## src/rtl/imem_loader_pkg.sv

```systemverilog
// imem_loader_pkg: loader FSM states, frame constants and checksum helper
package imem_loader_pkg;
  typedef enum logic [2:0] {IDLE, LEN_HI, LEN_LO, DATA, CSUM, DONE, ERR} state_t;
  localparam int BYTES_PER_WORD = 4;
  localparam int HDR_BYTES = 2;
  localparam int CSUM_W = 8;
  function automatic logic [CSUM_W-1:0] csum_add(input logic [CSUM_W-1:0] s, input logic [7:0] b);
    return s + b;
  endfunction
endpackage

```

## src/rtl/imem_loader_if.sv

```systemverilog
// imem_loader_if: byte stream in, instruction-memory write port and status out
//   rx_data/rx_valid/rx_ready: byte handshake; start: re-arm pulse
//   imem_we/imem_addr/imem_wdata: memory write port; cpu_hold/done/error: status
interface imem_loader_if #(parameter int ADDR_W = 8);
  logic [7:0] rx_data;
  logic rx_valid;
  logic rx_ready;
  logic start;
  logic imem_we;
  logic [ADDR_W-1:0] imem_addr;
  logic [31:0] imem_wdata;
  logic cpu_hold;
  logic done;
  logic error;
  modport master(output rx_data, rx_valid, start,
                 input rx_ready, imem_we, imem_addr, imem_wdata, cpu_hold, done, error);
  modport slave(input rx_data, rx_valid, start,
                output rx_ready, imem_we, imem_addr, imem_wdata, cpu_hold, done, error);
endinterface

```

## src/rtl/imem_loader_word_packer.sv

```systemverilog
// word_packer: assembles big-endian bytes into 32-bit words
//   clk, reset (sync, active-low), clr_i: drop partial word, xfer_i/byte_i: accepted byte
//   word_valid_o: high with the 4th byte, word_o: assembled word (valid with word_valid_o)
module word_packer import imem_loader_pkg::*; (
  input  logic        clk,
  input  logic        reset,
  input  logic        clr_i,
  input  logic        xfer_i,
  input  logic [7:0]  byte_i,
  output logic        word_valid_o,
  output logic [31:0] word_o
);
  logic [1:0] cnt_q;
  logic [23:0] sh_q;
  assign word_valid_o = xfer_i && cnt_q == 2'(BYTES_PER_WORD - 1);
  assign word_o = {sh_q, byte_i};
  always_ff @(posedge clk)
    if (!reset || clr_i) begin
      cnt_q <= '0;
      sh_q <= '0;
    end else if (xfer_i) begin
      cnt_q <= cnt_q + 2'd1;
      sh_q <= {sh_q[15:0], byte_i};
    end
endmodule

```

## src/rtl/imem_loader.sv

```systemverilog
// imem_loader: framed byte-stream loader writing instruction memory and holding the CPU
//   clk, reset (sync, active-low), bus: imem_loader_if slave (stream in, write port/status out)
module imem_loader import imem_loader_pkg::*; #(parameter int ADDR_W = 8) (
  input logic clk,
  input logic reset,
  imem_loader_if.slave bus
);
  localparam logic [16:0] MAX_N = 17'(1) << ADDR_W;
  state_t state_q, state_d;
  logic [7:0] len_hi_q, len_hi_d;
  logic [CSUM_W-1:0] sum_q, sum_d;
  logic [ADDR_W:0] n_q, n_d, wcnt_q, wcnt_d, wcnt_inc;
  logic we_q;
  logic [ADDR_W-1:0] addr_q, addr_d;
  logic [31:0] wdata_q, wdata_d, word;
  logic [15:0] len16;
  logic xfer, word_valid, bad_len;
  assign bus.rx_ready = state_q inside {LEN_HI, LEN_LO, DATA, CSUM};
  assign xfer = bus.rx_valid && bus.rx_ready;
  assign len16 = {len_hi_q, bus.rx_data};
  assign bad_len = len16 == 16'd0 || {1'b0, len16} > MAX_N;
  assign wcnt_inc = wcnt_q + {{ADDR_W{1'b0}}, 1'b1};
  assign bus.imem_we = we_q;
  assign bus.imem_addr = addr_q;
  assign bus.imem_wdata = wdata_q;
  assign bus.done = state_q == DONE;
  assign bus.error = state_q == ERR;
  assign bus.cpu_hold = state_q != DONE;
  word_packer u_pack (
    .clk(clk),
    .reset(reset),
    .clr_i(state_q != DATA),
    .xfer_i(xfer && state_q == DATA),
    .byte_i(bus.rx_data),
    .word_valid_o(word_valid),
    .word_o(word)
  );
  always_comb begin
    state_d = state_q;
    len_hi_d = len_hi_q;
    n_d = n_q;
    wcnt_d = wcnt_q;
    sum_d = xfer ? csum_add(sum_q, bus.rx_data) : sum_q;
    addr_d = word_valid ? wcnt_q[ADDR_W-1:0] : addr_q;
    wdata_d = word_valid ? word : wdata_q;
    case (state_q)
      IDLE: state_d = LEN_HI;
      LEN_HI: if (xfer) begin
        state_d = LEN_LO;
        len_hi_d = bus.rx_data;
      end
      LEN_LO: if (xfer) begin
        state_d = bad_len ? ERR : DATA;
        n_d = len16[ADDR_W:0];
      end
      DATA: if (word_valid) begin
        wcnt_d = wcnt_inc;
        state_d = wcnt_inc == n_q ? CSUM : DATA;
      end
      CSUM: if (xfer) state_d = sum_d == '0 ? DONE : ERR;
      DONE, ERR: if (bus.start) begin
        state_d = IDLE;
        len_hi_d = '0;
        n_d = '0;
        wcnt_d = '0;
        sum_d = '0;
        addr_d = '0;
        wdata_d = '0;
      end
      default: state_d = IDLE;
    endcase
  end
  always_ff @(posedge clk)
    if (!reset) begin
      state_q <= IDLE;
      len_hi_q <= '0;
      n_q <= '0;
      wcnt_q <= '0;
      sum_q <= '0;
      we_q <= 1'b0;
      addr_q <= '0;
      wdata_q <= '0;
    end else begin
      state_q <= state_d;
      len_hi_q <= len_hi_d;
      n_q <= n_d;
      wcnt_q <= wcnt_d;
      sum_q <= sum_d;
      we_q <= word_valid;
      addr_q <= addr_d;
      wdata_q <= wdata_d;
    end
endmodule

```

## src/flat_wrapper.sv

```systemverilog
// flat-port wrapper written by rule: the top's interface ports become plain ports
module imem_loader_flat import imem_loader_pkg::*;
#(parameter int ADDR_W = 8)
  (clk, reset, bus_rx_data, bus_rx_valid, bus_start, bus_rx_ready, bus_imem_we, bus_imem_addr, bus_imem_wdata, bus_cpu_hold, bus_done, bus_error);
  imem_loader_if #(.ADDR_W(ADDR_W)) bus_i ();
  input logic clk;
  input logic reset;
  input wire logic [$bits(bus_i.rx_data)-1:0] bus_rx_data;
  input wire logic [$bits(bus_i.rx_valid)-1:0] bus_rx_valid;
  input wire logic [$bits(bus_i.start)-1:0] bus_start;
  output wire logic [$bits(bus_i.rx_ready)-1:0] bus_rx_ready;
  output wire logic [$bits(bus_i.imem_we)-1:0] bus_imem_we;
  output wire logic [$bits(bus_i.imem_addr)-1:0] bus_imem_addr;
  output wire logic [$bits(bus_i.imem_wdata)-1:0] bus_imem_wdata;
  output wire logic [$bits(bus_i.cpu_hold)-1:0] bus_cpu_hold;
  output wire logic [$bits(bus_i.done)-1:0] bus_done;
  output wire logic [$bits(bus_i.error)-1:0] bus_error;
  assign bus_i.rx_data = bus_rx_data;
  assign bus_i.rx_valid = bus_rx_valid;
  assign bus_i.start = bus_start;
  assign bus_rx_ready = bus_i.rx_ready;
  assign bus_imem_we = bus_i.imem_we;
  assign bus_imem_addr = bus_i.imem_addr;
  assign bus_imem_wdata = bus_i.imem_wdata;
  assign bus_cpu_hold = bus_i.cpu_hold;
  assign bus_done = bus_i.done;
  assign bus_error = bus_i.error;
  imem_loader #(.ADDR_W(ADDR_W)) u_core (.clk(clk), .reset(reset), .bus(bus_i));
endmodule
```

## config.mk

```make
export PLATFORM = asap7
export DESIGN_NAME = imem_loader_flat
export DESIGN_NICKNAME = d
export VERILOG_FILES = /design/src/rtl/imem_loader_pkg.sv /design/src/rtl/imem_loader_if.sv /design/src/rtl/imem_loader_word_packer.sv /design/src/rtl/imem_loader.sv /design/src/flat_wrapper.sv
export SDC_FILE = /design/constraint.sdc
export NUM_CORES = 1
export LEC_CHECK = 0
export BUFFER_PORTS_ARGS = -buffer_cell BUFx4_ASAP7_75t_R
export CAP_MARGIN = 20
export CORE_UTILIZATION = 60
export CORNER = WC
export DETAILED_ROUTE_END_ITERATION = 16
export PLACE_DENSITY = 0.87
export SKIP_LAST_GASP = 1
export SYNTH_ARGS = -nofsm -noshare
export SYNTH_HDL_FRONTEND = slang
export SYNTH_SLANG_ARGS = --single-unit
```

## constraint.sdc

```tcl
# times in ps, capacitances in fF
create_clock -name clk -period 730 [get_ports clk]
set_clock_uncertainty 10 [all_clocks]
set_input_delay 73 -clock clk [delete_from_list [all_inputs] [get_ports clk]]
set_output_delay 73 -clock clk [all_outputs]
set_load 1 [all_outputs]
```

=== Word level (Yosys, flattened, before mapping) ===
Cells that the tools add are included.
W data, S select, Z words.

* Register bits after elaboration: 104
* Input bits: 12
* Output and inout port bits: 45
* Logic and storage cells: 73

* Add/subtract/negate cells: 3
* Magnitude comparators: 1
* Equal/unequal tests: 15
* Mux-type cells: 26
* Reductions and logical operators: 18

{| class="wikitable"
|+ Operator list
! operator !! number
|-
| $mux W32 || 3
|-
| $mux W8 || 8
|-
| $pmux W9 S2 || 2
|-
| $mux W9 || 3
|-
| $mux W3 || 7
|-
| $pmux W3 S6 || 1
|-
| $gt A16 B9 Y1 const B || 1
|-
| $logic_not A16 Y1 || 1
|-
| $pmux W8 S2 || 1
|-
| $add A9 B1 Y9 const B || 1
|-
| $eq A3 B3 Y1 const B || 3
|-
| $eq A9 B9 Y1 || 1
|-
| $reduce_and A3 Y1 || 3
|-
| $add A8 B8 Y8 || 1
|-
| $logic_not A8 Y1 || 1
|-
| $ne A2 B1 Y1 const B || 4
|-
| $eq A3 B2 Y1 const B || 2
|-
| $reduce_bool A2 Y1 || 3
|-
| $reduce_and A5 Y1 || 1
|-
| $reduce_bool A4 Y1 || 1
|-
| $eq A3 B1 Y1 const B || 1
|-
| $logic_and A1 B1 Y1 || 3
|-
| $logic_not A3 Y1 || 1
|-
| $ne A3 B2 Y1 const B || 1
|-
| 8 further kinds || 9
|}

=== Depth between registers and ports, before layout ===
Gate-level depths: netlist (run 1).

* Depth after elaboration: 8
* Depth in mapped cells: 12
* Depth with buffers taken out: 11

=== By module ===
From an unflattened synthesis (run 1), not the netlist that was laid out.

* Cell total of the unflattened synthesis: 733
* Area, all modules: 85.614 sq um

{| class="wikitable"
|+ Modules (own cells, without submodules)
! module !! times used !! cells each !! area each (sq um) !! seq. area each (sq um)
|-
| imem_loader || 1 || 584 || 67.185 || 22.745
|-
| word_packer || 1 || 149 || 18.429 || 7.582
|}

=== Worst setup path after synthesis (run 1) ===
OpenSTA, ideal clock, no wires.

* Path kind: register -> register
* Start point: reg u_core.sum_q[0]
* End point: reg u_core.state_q[1]
* Setup time: 7.9 ps
* Arrival: 558.2 ps
* Data required time: 712.1 ps
* Path slack: 153.9 ps
* Cell stages (with the launch flop): 13
* Path buffers: 1
* Period minus slack after synthesis: 576.1 ps
* Cell sequence: DFFHQNx1 INVx1 AND2x2 FAx1 INVx1 MAJx2 MAJx2 XNOR2x2 AO21x1 AO211x2 OR5x1 OA211x2 BUFx6f

* Word-level cells in the longest chain between the ends: 6

{| class="wikitable"
|+ RTL lines
! item !! line !! text
|-
| from (decl) || imem_loader.sv:11 || <nowiki>logic [CSUM_W-1:0] sum_q, sum_d;</nowiki>
|-
| from (signal assigned) || imem_loader.sv:88 || <nowiki>sum_q <= sum_d;</nowiki>
|-
| $add A8 B8 Y8 || imem_loader_pkg.sv:8 || <nowiki>return s + b;</nowiki>
|-
| $mux W8 (*) || imem_loader.sv:43 || <nowiki>sum_d = xfer ? csum_add(sum_q, bus.rx_data) : sum_q;</nowiki>
|-
| $logic_not A8 Y1 (*) || imem_loader.sv:60 || <nowiki>CSUM: if (xfer) state_d = sum_d == '0 ? DONE : ERR;</nowiki>
|-
| $mux W2 (*) || imem_loader.sv:60 ||
|-
| $mux W3 (*) || imem_loader.sv:60 ||
|-
| $pmux W3 S6 (*) || imem_loader.sv:46 || <nowiki>case (state_q)</nowiki>
|-
| to (signal assigned) || imem_loader.sv:84 || <nowiki>state_q <= state_d;</nowiki>
|-
| to (decl) || imem_loader.sv:9 || <nowiki>state_t state_q, state_d;</nowiki>
|}

Every way passes the cells marked *; elsewhere a longest branch is shown, timed or not. The select of a mux whose other input is x is not followed.
A chain may end at the register's enable or synchronous reset.

=== Final worst setup path (run 1) ===
* Start point: reg u_core.state_q[1]
* End point: reg u_core.state_q[1]

* Word-level cells in the longest chain between the ends: 8
* Elaborated cells between the ends (all ways): 23
* Classes of those cells: 11 x eq/ne; 4 x mux; 8 x reduce/logical

{| class="wikitable"
|+ RTL lines
! item !! line !! text
|-
| $eq A3 B1 Y1, or another cell as far along || imem_loader.sv:18, imem_loader.sv:46 ||
|-
| $reduce_bool A4 Y1 || imem_loader.sv:18 || <nowiki>assign bus.rx_ready = state_q inside {LEN_HI, LEN_LO, DATA, CSUM};</nowiki>
|-
| $logic_and A1 B1 Y1 || imem_loader.sv:19 || <nowiki>assign xfer = bus.rx_valid && bus.rx_ready;</nowiki>
|-
| $mux W8 || imem_loader.sv:43 ||
|-
| $logic_not A8 Y1 || imem_loader.sv:60 ||
|-
| $mux W2 || imem_loader.sv:60 ||
|-
| $mux W3 || imem_loader.sv:60 ||
|-
| $pmux W3 S6 || imem_loader.sv:46 ||
|}

Parallel ways exist; a longest one is shown, timed or not. The select of a mux whose other input is x is not followed.

==> results of run 1 <==
Yosys cell counts, types with 5 or more instances:
master and number:
DFFHQNx1 104, AND2x2 16, AND4x1 8, INVx1 90, OA211x2 69, AOI21x1 5
NOR2x1 28, XNOR2x2 21, AO21x1 11, AND3x1 34, BUFx2 97, OA21x2 29
OR3x1 12, NAND2x1 73
path summary, 6_finish.rpt:
path                                                           from                                   to  depth (start not counted)
worst min-delay path                                      bus_start           u_core.sum_q[0]$_SDFF_PN0_                          3
worst max register to register       u_core.state_q[1]$_SDFFE_PN0P_       u_core.state_q[1]$_SDFFE_PN0P_                          9
worst min register to register  u_core.u_pack.cnt_q[1]$_SDFFE_PP0P_  u_core.u_pack.cnt_q[1]$_SDFFE_PP0P_                          2
worst max-delay path                 u_core.state_q[1]$_SDFFE_PN0P_       u_core.state_q[1]$_SDFFE_PN0P_                          9
per-stage QoR:
step / utilization [%] / power, uW
finish: 63.98 / 356.0
global route: 63.98 / 365.7
CTS: 63.98 / 355.4
detailed placement: 62.23 / 273.5
global placement: 62.23 / 271.3
floorplan: - / 267.6
cells by family (layout without fill, tap and decap cells):
family | after synthesis | after routing | share of synthesized area [%]
AND/OR/NAND/NOR | 195 | 195 | 22.00
buffers and inverters | 196 | 170 | 14.76
flip-flops | 104 | 104 | 37.30
adder cells (fa/ha/maj) | 4 | 4 | 0.7352
AO/OA/AOI/OAI | 139 | 139 | 20.26
XOR/XNOR | 25 | 25 | 4.949
worst register-to-register path, stage delays in order (launching register included):
cell      delay, ps
DFFHQNx1        138
AND2x4           54
XNOR2x2          66
INVx4            27
AND5x1           61
AO221x1          42
OR3x1            28
XNOR2x2          56
OR5x1            64
OA211x2          55
area by class of cell:
cell class | instances | share of cell area, %
clock buffer | 14 | 2.475
sequential | 104 | 36.00
inverter | 92 | 4.847
timing repair buffer | 62 | 7.305
clock inverter | 2 | 0.1731
tap | 84 | 2.908
multi-input combinational | 363 | 46.29
report_power, final:
| group | internal [uW] | total (uW) | switching, uW | leakage [uW] |
|---|---|---|---|---|
| Sequential | 147 | 158 | 10.4 | 0.263 |
| Clock | 44.5 | 87.0 | 42.5 | 0.0415 |
| Combinational | 55.4 | 111 | 54.8 | 0.893 |
state kept, by name, summed over array words and instances (netlist names):
register	count
u_core.u_pack.sh_q	24
u_core.sum_q	8
u_core.u_pack.cnt_q	2
u_core.bus.imem_addr	8
u_core.bus.imem_wdata	32
u_core.wcnt_q	9
u_core.bus.imem_we	1
u_core.len_hi_q	8
u_core.state_q	3
u_core.n_q	9
metal layers:
| metal | vias up | wire length, um | global-route usage (%) |
|---|---|---|---|
| M4 | 40 | 142 | 2.405 |
| M7 | - | 0 | 0 |
| M1 | 2071 | - | - |
| M5 | 0 | 36 | 3.199 |
| M6 | 0 | 0 | 0 |
| M3 | 315 | 597 | 16.61 |
| M2 | 2767 | 520 | 21.05 |
placed cells by master, fill, tap and decap left out, drive strengths merged:
cell type / count
AND2: 18
AND3: 34
AND4: 9
AND5: 3
AO21: 11
AO211: 2
AO22: 2
AO221: 4
AO222: 1
AO32: 1
AOI21: 5
AOI211: 3
AOI221: 1
BUF: 76
DFFHQN: 104
FA: 1
INV: 94
MAJ: 3
NAND2: 74
NAND3: 1
NOR2: 28
NOR3: 1
OA21: 29
OA211: 69
OA22: 1
OA222: 1
OA31: 1
OAI21: 4
OAI22: 4
OR2: 4
OR3: 14
OR4: 5
OR5: 4
XNOR2: 22
XOR2: 3
timing repair:
| action | CTS | global route |
|---|---|---|
| hold endpoints to repair | 1 | 0 |
| endpoints found under the setup margin | 0 | 0 |
| hold buffers | 1 | 0 |
==> results_dict.tcl, run 1 <==
set metrics [dict create \
    critPathTopFamily "simple AND/OR/NAND/NOR gates" \
    crit_top_cell "XNOR2x2" \
    cts_sinks 104 \
    postCtsSetupBuffers 0 \
    ys_warn_count 1 \
    slew_headroom_pct 19.42 \
    required_ps 819 \
    period_minus_slack_ps 597.6 \
    h-tree-depth 3 \
    async_flop_share_pct 0 \
    firstDrtPassIters 3 \
    r2r_slack_ps 132 \
    cts_resized 0 \
    overflow 0 \
    synth.area.top_cells "DFFHQNx1 37%, OA211x2 9.9%, BUFx2 8.7%, NAND2x1 7.9%, INVx1 4.8%" \
    synth_seq_cells 104 \
    die_x_um 13.64 \
    clk_pin_slew_worst_paths_ps 46 \
    gp_congestion 0.5840 \
    drtIter0Drc 115 \
    timing.final.max_slew_violations 0 \
    cts_tree "built" \
    nets 645 \
    cp_slowest_cell "DFFHQNx1" \
    final_area_um2 84.23 \
    yosysTopAreaCell "DFFHQNx1" \
    grt_pass1_wl_um 2114 \
    grt_max_degree 48 \
    path_cells "AND2x4, XNOR2x2, INVx4, AND5x1, AO221x1, OR3x1, XNOR2x2, OR5x1, OA211x2" \
    antenna_left 0 \
    setup_viol 0 \
    fillCellCount 694 \
    fmax_mhz 1673 \
    multi_input_area_um2 38.99 \
    port_buffers 56 \
    syn2layout_area_growth_pct 3.586 \
    synth_top_area_share_pct 37.30 \
    track_usage_pct 8.830 \
    die_y_um 13.64 \
    io-pin-count 57 \
    hp-class "input port to register" \
    fin_crit_sh_pct 81.86 \
    start_util_pct 61.76 \
    synth-seq-area-share_pct 37.30 \
    holdWs_ps 19.22 \
    synthFlopType "DFFHQNx1" \
    crit_buf_inv 1 \
    cts_root_buf "BUFx4" \
    grt_pass1_vias 4575 \
    p_per_area_nw_per_um2 4227 \
    cts_buffers 9 \
    syn_area_per_cell_um2 0.1226 \
    ir_drop_mv 1.380 \
    worstSetupPathType "register to register" \
    grt_setup_unrepaired "false" \
    synth.net_count 676 \
    max_cap_viol_count 0 \
    power.leakage_uw 1.198 \
    status "finished, final reports clean" \
    clkLatencyLatePin_ps 98 \
    instances_no_fill 721 \
    syn_inst 663 \
    wirelength_um 1296 \
    wl_per_cell_um 1.798 \
    slowest_delay_ps 138 \
    core-area_um2 131.7 \
    post-place-ws_ps 139.9 \
    drive_gt1_share_pct 37.52 \
    rows 42 \
    post_drt_via_cell_ratio 7.202 \
    hold_viol 0 \
    path_max_fanout 9 \
    seqCellArea_um2 30.33 \
    ys_types 46 \
    dr_total_vias 5193 \
    placed_cell_area_um2 81.93 \
    setup_tns_ps 0 \
    synth.cell_area_um2 81.31 \
    cp_data_arrival_time_ps 687 \
    dp.cells 704 \
    diodes 0 \
    dieArea_um2 186.1 \
    cp-end-kind "register" \
    post-dp-hpwl_um 949.7 \
    drc_errors 0 \
    start_kind "register" \
    fin_ws_ps 132.4 \
    clockBufferDepth 2 \
    worst_pin_slew_ps 257.9 \
]
(Power assumes the default switching activity.)
==> inputs of run 2 (changes only) <==
Clock period 730 ps to 615 ps, I/O delays scaled along.
==> results_dict.tcl, run 2 (same netlist as run 1, synthesis figures left out) <==
set metrics [dict create \
    grt_pass1_vias 4690 \
    cp_slowest_cell "DFFHQNx1" \
    drive_gt1_share_pct 38.10 \
    final_common_cell "DFFHQNx1" \
    h-tree-depth 3 \
    timing.final.max_slew_violations 0 \
    largest_reg_flops 32 \
    worst_pin_slew_ps 222.1 \
    required_ps 702 \
    status "finished, final reports clean" \
    post-dp-hpwl_um 980.5 \
    crit_path_start "u_core.sum_q[0]$_SDFF_PN0_" \
    cts_tree "built" \
    firstDrtPassIters 4 \
    dr_total_vias 5256 \
    die_x_um 13.64 \
    fmax_mhz 1742 \
    gp_congestion 0.5750 \
    postCtsSetupBuffers 0 \
    syn2layout_area_growth_pct 4.428 \
    die_y_um 13.64 \
    slowest_delay_ps 88 \
    fin_crit_sh_pct 93.36 \
    slew_headroom_pct 30.60 \
    io-pin-count 57 \
    p_per_area_nw_per_um2 4985 \
    period_minus_slack_ps 574.2 \
    antenna_left 0 \
    min_from "bus_start" \
    track_usage_pct 9.277 \
    worstSetupPathType "register to register" \
    core-area_um2 131.7 \
    cts_sinks 104 \
    start_util_pct 61.76 \
    reg2reg_from "u_core.sum_q[0]$_SDFF_PN0_" \
    wirelength_um 1356 \
    critPathTopFamily "adder cells" \
    ir_drop_mv 2.044 \
    post_drt_via_cell_ratio 7.230 \
    setup_viol 0 \
    cp_data_arrival_time_ps 662 \
    wl_per_cell_um 1.865 \
    cts_root_buf "BUFx4" \
    multi_input_area_um2 38.99 \
    overflow 0 \
    dieArea_um2 186.1 \
    port_buffers 56 \
    grt_pass1_wl_um 2205 \
    diodes 0 \
    clockBufferDepth 2 \
    cp-end-kind "register" \
    crit_buf_inv 2 \
    fillCellCount 689 \
    clk_pin_slew_worst_paths_ps 46 \
    hold_viol 0 \
    path_cells "INVx1, AND2x2, FAx1, INVx1, MAJx2, MAJx2, XNOR2x2, AO21x1, AO211x2, OR5x1, OA211x2" \
    rows 42 \
    max_cap_viol_count 0 \
    holdWs_ps 9.628 \
    nets 651 \
    grt_max_degree 61 \
    power.leakage_uw 1.209 \
    start_kind "register" \
    mostFrequentLayoutCells "104 x DFFHQNx1, 90 x INVx1, 73 x NAND2x1" \
    cts_buffers 9 \
    path_max_fanout 3 \
    grt_setup_unrepaired "false" \
    hp-class "input port to register" \
    clkLatencyLatePin_ps 99 \
    drc_errors 0 \
    setup_tns_ps 0 \
    drtIter0Drc 134 \
    seqCellArea_um2 30.33 \
]
==> run 2: cell count changes in the layout (fill, tap and decap cells not counted), sizes merged <==
cell / previous run / this run
BUF: 76 / 81
CKINVDC: 0 / 1
==> run 2: worst register-to-register path, stage delays in order, from the launching register on <==
cell and delay [ps]:
DFFHQNx1 88, INVx1 28, AND2x2 40, FAx1 43, INVx1 27, MAJx2 49
MAJx2 44, XNOR2x2 44, AO21x1 38, AO211x2 39, OR5x1 70, OA211x2 55
==> run 2: repair_timing <==
| action | 4_1_cts | 5_1_grt |
|---|---|---|
| hold endpoints to repair | 1 | 0 |
| hold buffers | 1 | 0 |
| gates resized for setup | 0 | 0 |
| endpoints found under the setup margin | 0 | 0 |
==> run 2: report_power, final <==
| group | total (uW) | switching [uW] | internal (uW) |
|---|---|---|---|
| combinational | 138 | 69.8 | 66.9 |
| sequential | 184 | 8.59 | 175 |
| clock | 102 | 53.1 | 49.0 |
| total | 423 | 131 | 291 |
==> run 2: per-layer routing <==
| metal | vias to the layer above | wire, um | GRT usage (%) |
|---|---|---|---|
| M2 | 2840 | 539 | 21.77 |
| M6 | 0 | 0 | 0 |
| M4 | 34 | 131 | 2.515 |
| M5 | 0 | 39 | 3.268 |
| M1 | 2083 | - | - |
| M3 | 299 | 645 | 17.84 |
| M7 | - | 0 | 0 |
==> run 2: cell type report <==
class,count,share of cell area (%)
Inverter,92,4.808
Multi-Input combinational cell,363,45.91
Tap cell,84,2.885
Clock inverter,3,0.6010
Clock buffer,13,2.215
Timing Repair Buffer,68,7.864
Sequential cell,104,35.71
==> run 2: final timing paths <==
check | end | slack, ps | cells after the start
max | u_core.state_q[1]$_SDFFE_PN0P_ | 41 | 11
min | u_core.sum_q[0]$_SDFF_PN0_ | 10 | 3
max reg2reg | u_core.state_q[1]$_SDFFE_PN0P_ | 41 | 11
min reg2reg | u_core.u_pack.cnt_q[1]$_SDFFE_PP0P_ | 90 | 2
==> run 2: stage by stage <==
stage               cell area [um^2]  total power, uW  utilization, %  worst slack (ps)  instances
CTS                            84.91            422.9           64.50             42.14        727
global route                   84.91            434.8           64.50             29.42        727
global placement               82.45            323.9           62.62             52.54        710
finish                         84.91            423.3           64.50             40.84        727
floorplan                      81.31            317.4               -             38.87        663
detailed placement             82.45            326.5           62.62             46.28        710
==> inputs of run 3 (changes only) <==
Settings changed: PLACE_DENSITY 0.87 to unset, PLACE_DENSITY_LB_ADDON set to 0.1.
==> results_dict.tcl, run 3 (same netlist as run 1, synthesis figures left out) <==
set metrics [dict create \
    firstDrtPassIters 4 \
    holdWs_ps 11.34 \
    grt_pass1_vias 4638 \
    post-dp-hpwl_um 958.7 \
    hold_viol 0 \
    drive_gt1_share_pct 37.91 \
    drc_errors 0 \
    syn2layout_area_growth_pct 4.159 \
    cts_buffers 9 \
    power.leakage_uw 1.210 \
    dr_total_vias 5142 \
    path_cells "INVx1, FAx1, INVx1, MAJx2, MAJx2, XNOR2x2, AO21x1, AO211x2, OR5x1, OA211x2" \
    slowest_delay_ps 98 \
    worstSetupPathType "register to register" \
    setup_tns_ps 0 \
    fin_util_pct 64.33 \
    clk_pin_slew_worst_paths_ps 43 \
    fmax_mhz 1742 \
    largest_reg_flops 32 \
    cp_data_arrival_time_ps 658 \
    clkLatencyLatePin_ps 98 \
    track_usage_pct 9.156 \
    slew_headroom_pct 32.72 \
    start_kind "register" \
    wirelength_um 1348 \
    start_util_pct 61.76 \
    fin_crit_sh_pct 93.36 \
    core-area_um2 131.7 \
    status "finished, final reports clean" \
    drtIter0Drc 185 \
    cp-end-kind "register" \
    cp_slowest_cell "DFFHQNx1" \
    ir_drop_mv 2.222 \
    mostFrequentLayoutCells "104 x DFFHQNx1, 90 x INVx1, 73 x NAND2x1" \
    setup_viol 0 \
    cts_resized 0 \
    grt_max_degree 61 \
    p_per_area_nw_per_um2 5016 \
    clockBufferDepth 2 \
    post-place-ws_ps 45.08 \
    overflow 0 \
    worst_pin_slew_ps 215.3 \
    h-tree-depth 3 \
    post_drt_via_cell_ratio 7.092 \
    cts_sinks 104 \
    critPathTopFamily "adder cells" \
    hp-class "input port to register" \
    antenna_left 0 \
    required_ps 699 \
    wl_per_cell_um 1.859 \
    die_y_um 13.64 \
    cts_root_buf "BUFx4" \
    final_common_cell "DFFHQNx1" \
    rows 42 \
    max_cap_viol_count 0 \
    io-pin-count 57 \
    grt_pass1_wl_um 2185 \
    crit_buf_inv 2 \
    postCtsSetupBuffers 0 \
    die_x_um 13.64 \
    cts_hold_buf 1 \
    timing.final.max_slew_violations 0 \
    fin_ws_ps 40.81 \
    instances_no_fill 725 \
    dp.cells 709 \
    gp_congestion 0.5440 \
    nets 650 \
    cts_tree "built" \
    grt_setup_unrepaired "false" \
    diodes 0 \
    period_minus_slack_ps 574.2 \
    dieArea_um2 186.1 \
    path_max_fanout 4 \
    port_buffers 56 \
]
[run 3: cell types whose count changed in the layout (fill, tap and decap cells not counted)]
cell	change
BUFx10	-1
BUFx24	+1
BUFx4f	-1
CKINVDCx5p33	-1
INVx5	+1
INVx6	-1
[run 3: layout make-up]
class	instances	area [um^2]
Timing Repair Buffer	67	6.605
Multi-Input combinational cell	363	38.99
Sequential cell	104	30.33
Tap cell	84	2.449
Clock inverter	2	0.1750
Inverter	92	4.082
Fill cell	718	46.96
Clock buffer	13	2.070
[run 3: worst paths after layout]
| path | startpoint | endpoint | slack (ps) | depth (start not counted) |
|---|---|---|---|---|
| max | u_core.sum_q[1]$_SDFF_PN0_ | u_core.state_q[1]$_SDFFE_PN0P_ | 41 | 10 |
| min | bus_start | u_core.sum_q[0]$_SDFF_PN0_ | 11 | 3 |
| max reg2reg | u_core.sum_q[1]$_SDFF_PN0_ | u_core.state_q[1]$_SDFFE_PN0P_ | 41 | 10 |
| min reg2reg | u_core.bus.imem_addr[6]$_SDFF_PN0_ | u_core.bus.imem_addr[6]$_SDFF_PN0_ | 90 | 2 |
[run 3: power by group]
part           internal, uW  leakage [uW]  switching, uW  total, uW
clock                  54.1        0.0427           50.9        105
sequential              175         0.263           9.44        184
combinational          66.6         0.904           67.7        135
[run 3: stage by stage]
stage | instance area [um^2] | power [uW]
after global placement | 82.38 | 324.5
after CTS | 84.70 | 425.5
final | 84.70 | 424.8
after global routing | 84.70 | 437.2
after detailed placement | 82.38 | 325.8
after floorplan | 81.31 | 317.4
[run 3: worst min-delay path, stage by stage]
cell	delay [ps]
BUFx2	19
BUFx4	35
AOI211x1	27
[run 3: routing by layer]
layer	up-vias	track usage (%)	routed length, um
M1	2081	-	-
M3	232	17.35	639
M2	2794	21.92	566
M5	0	3.131	38
M6	0	0	0
M4	35	2.405	103
M7	-	0	0
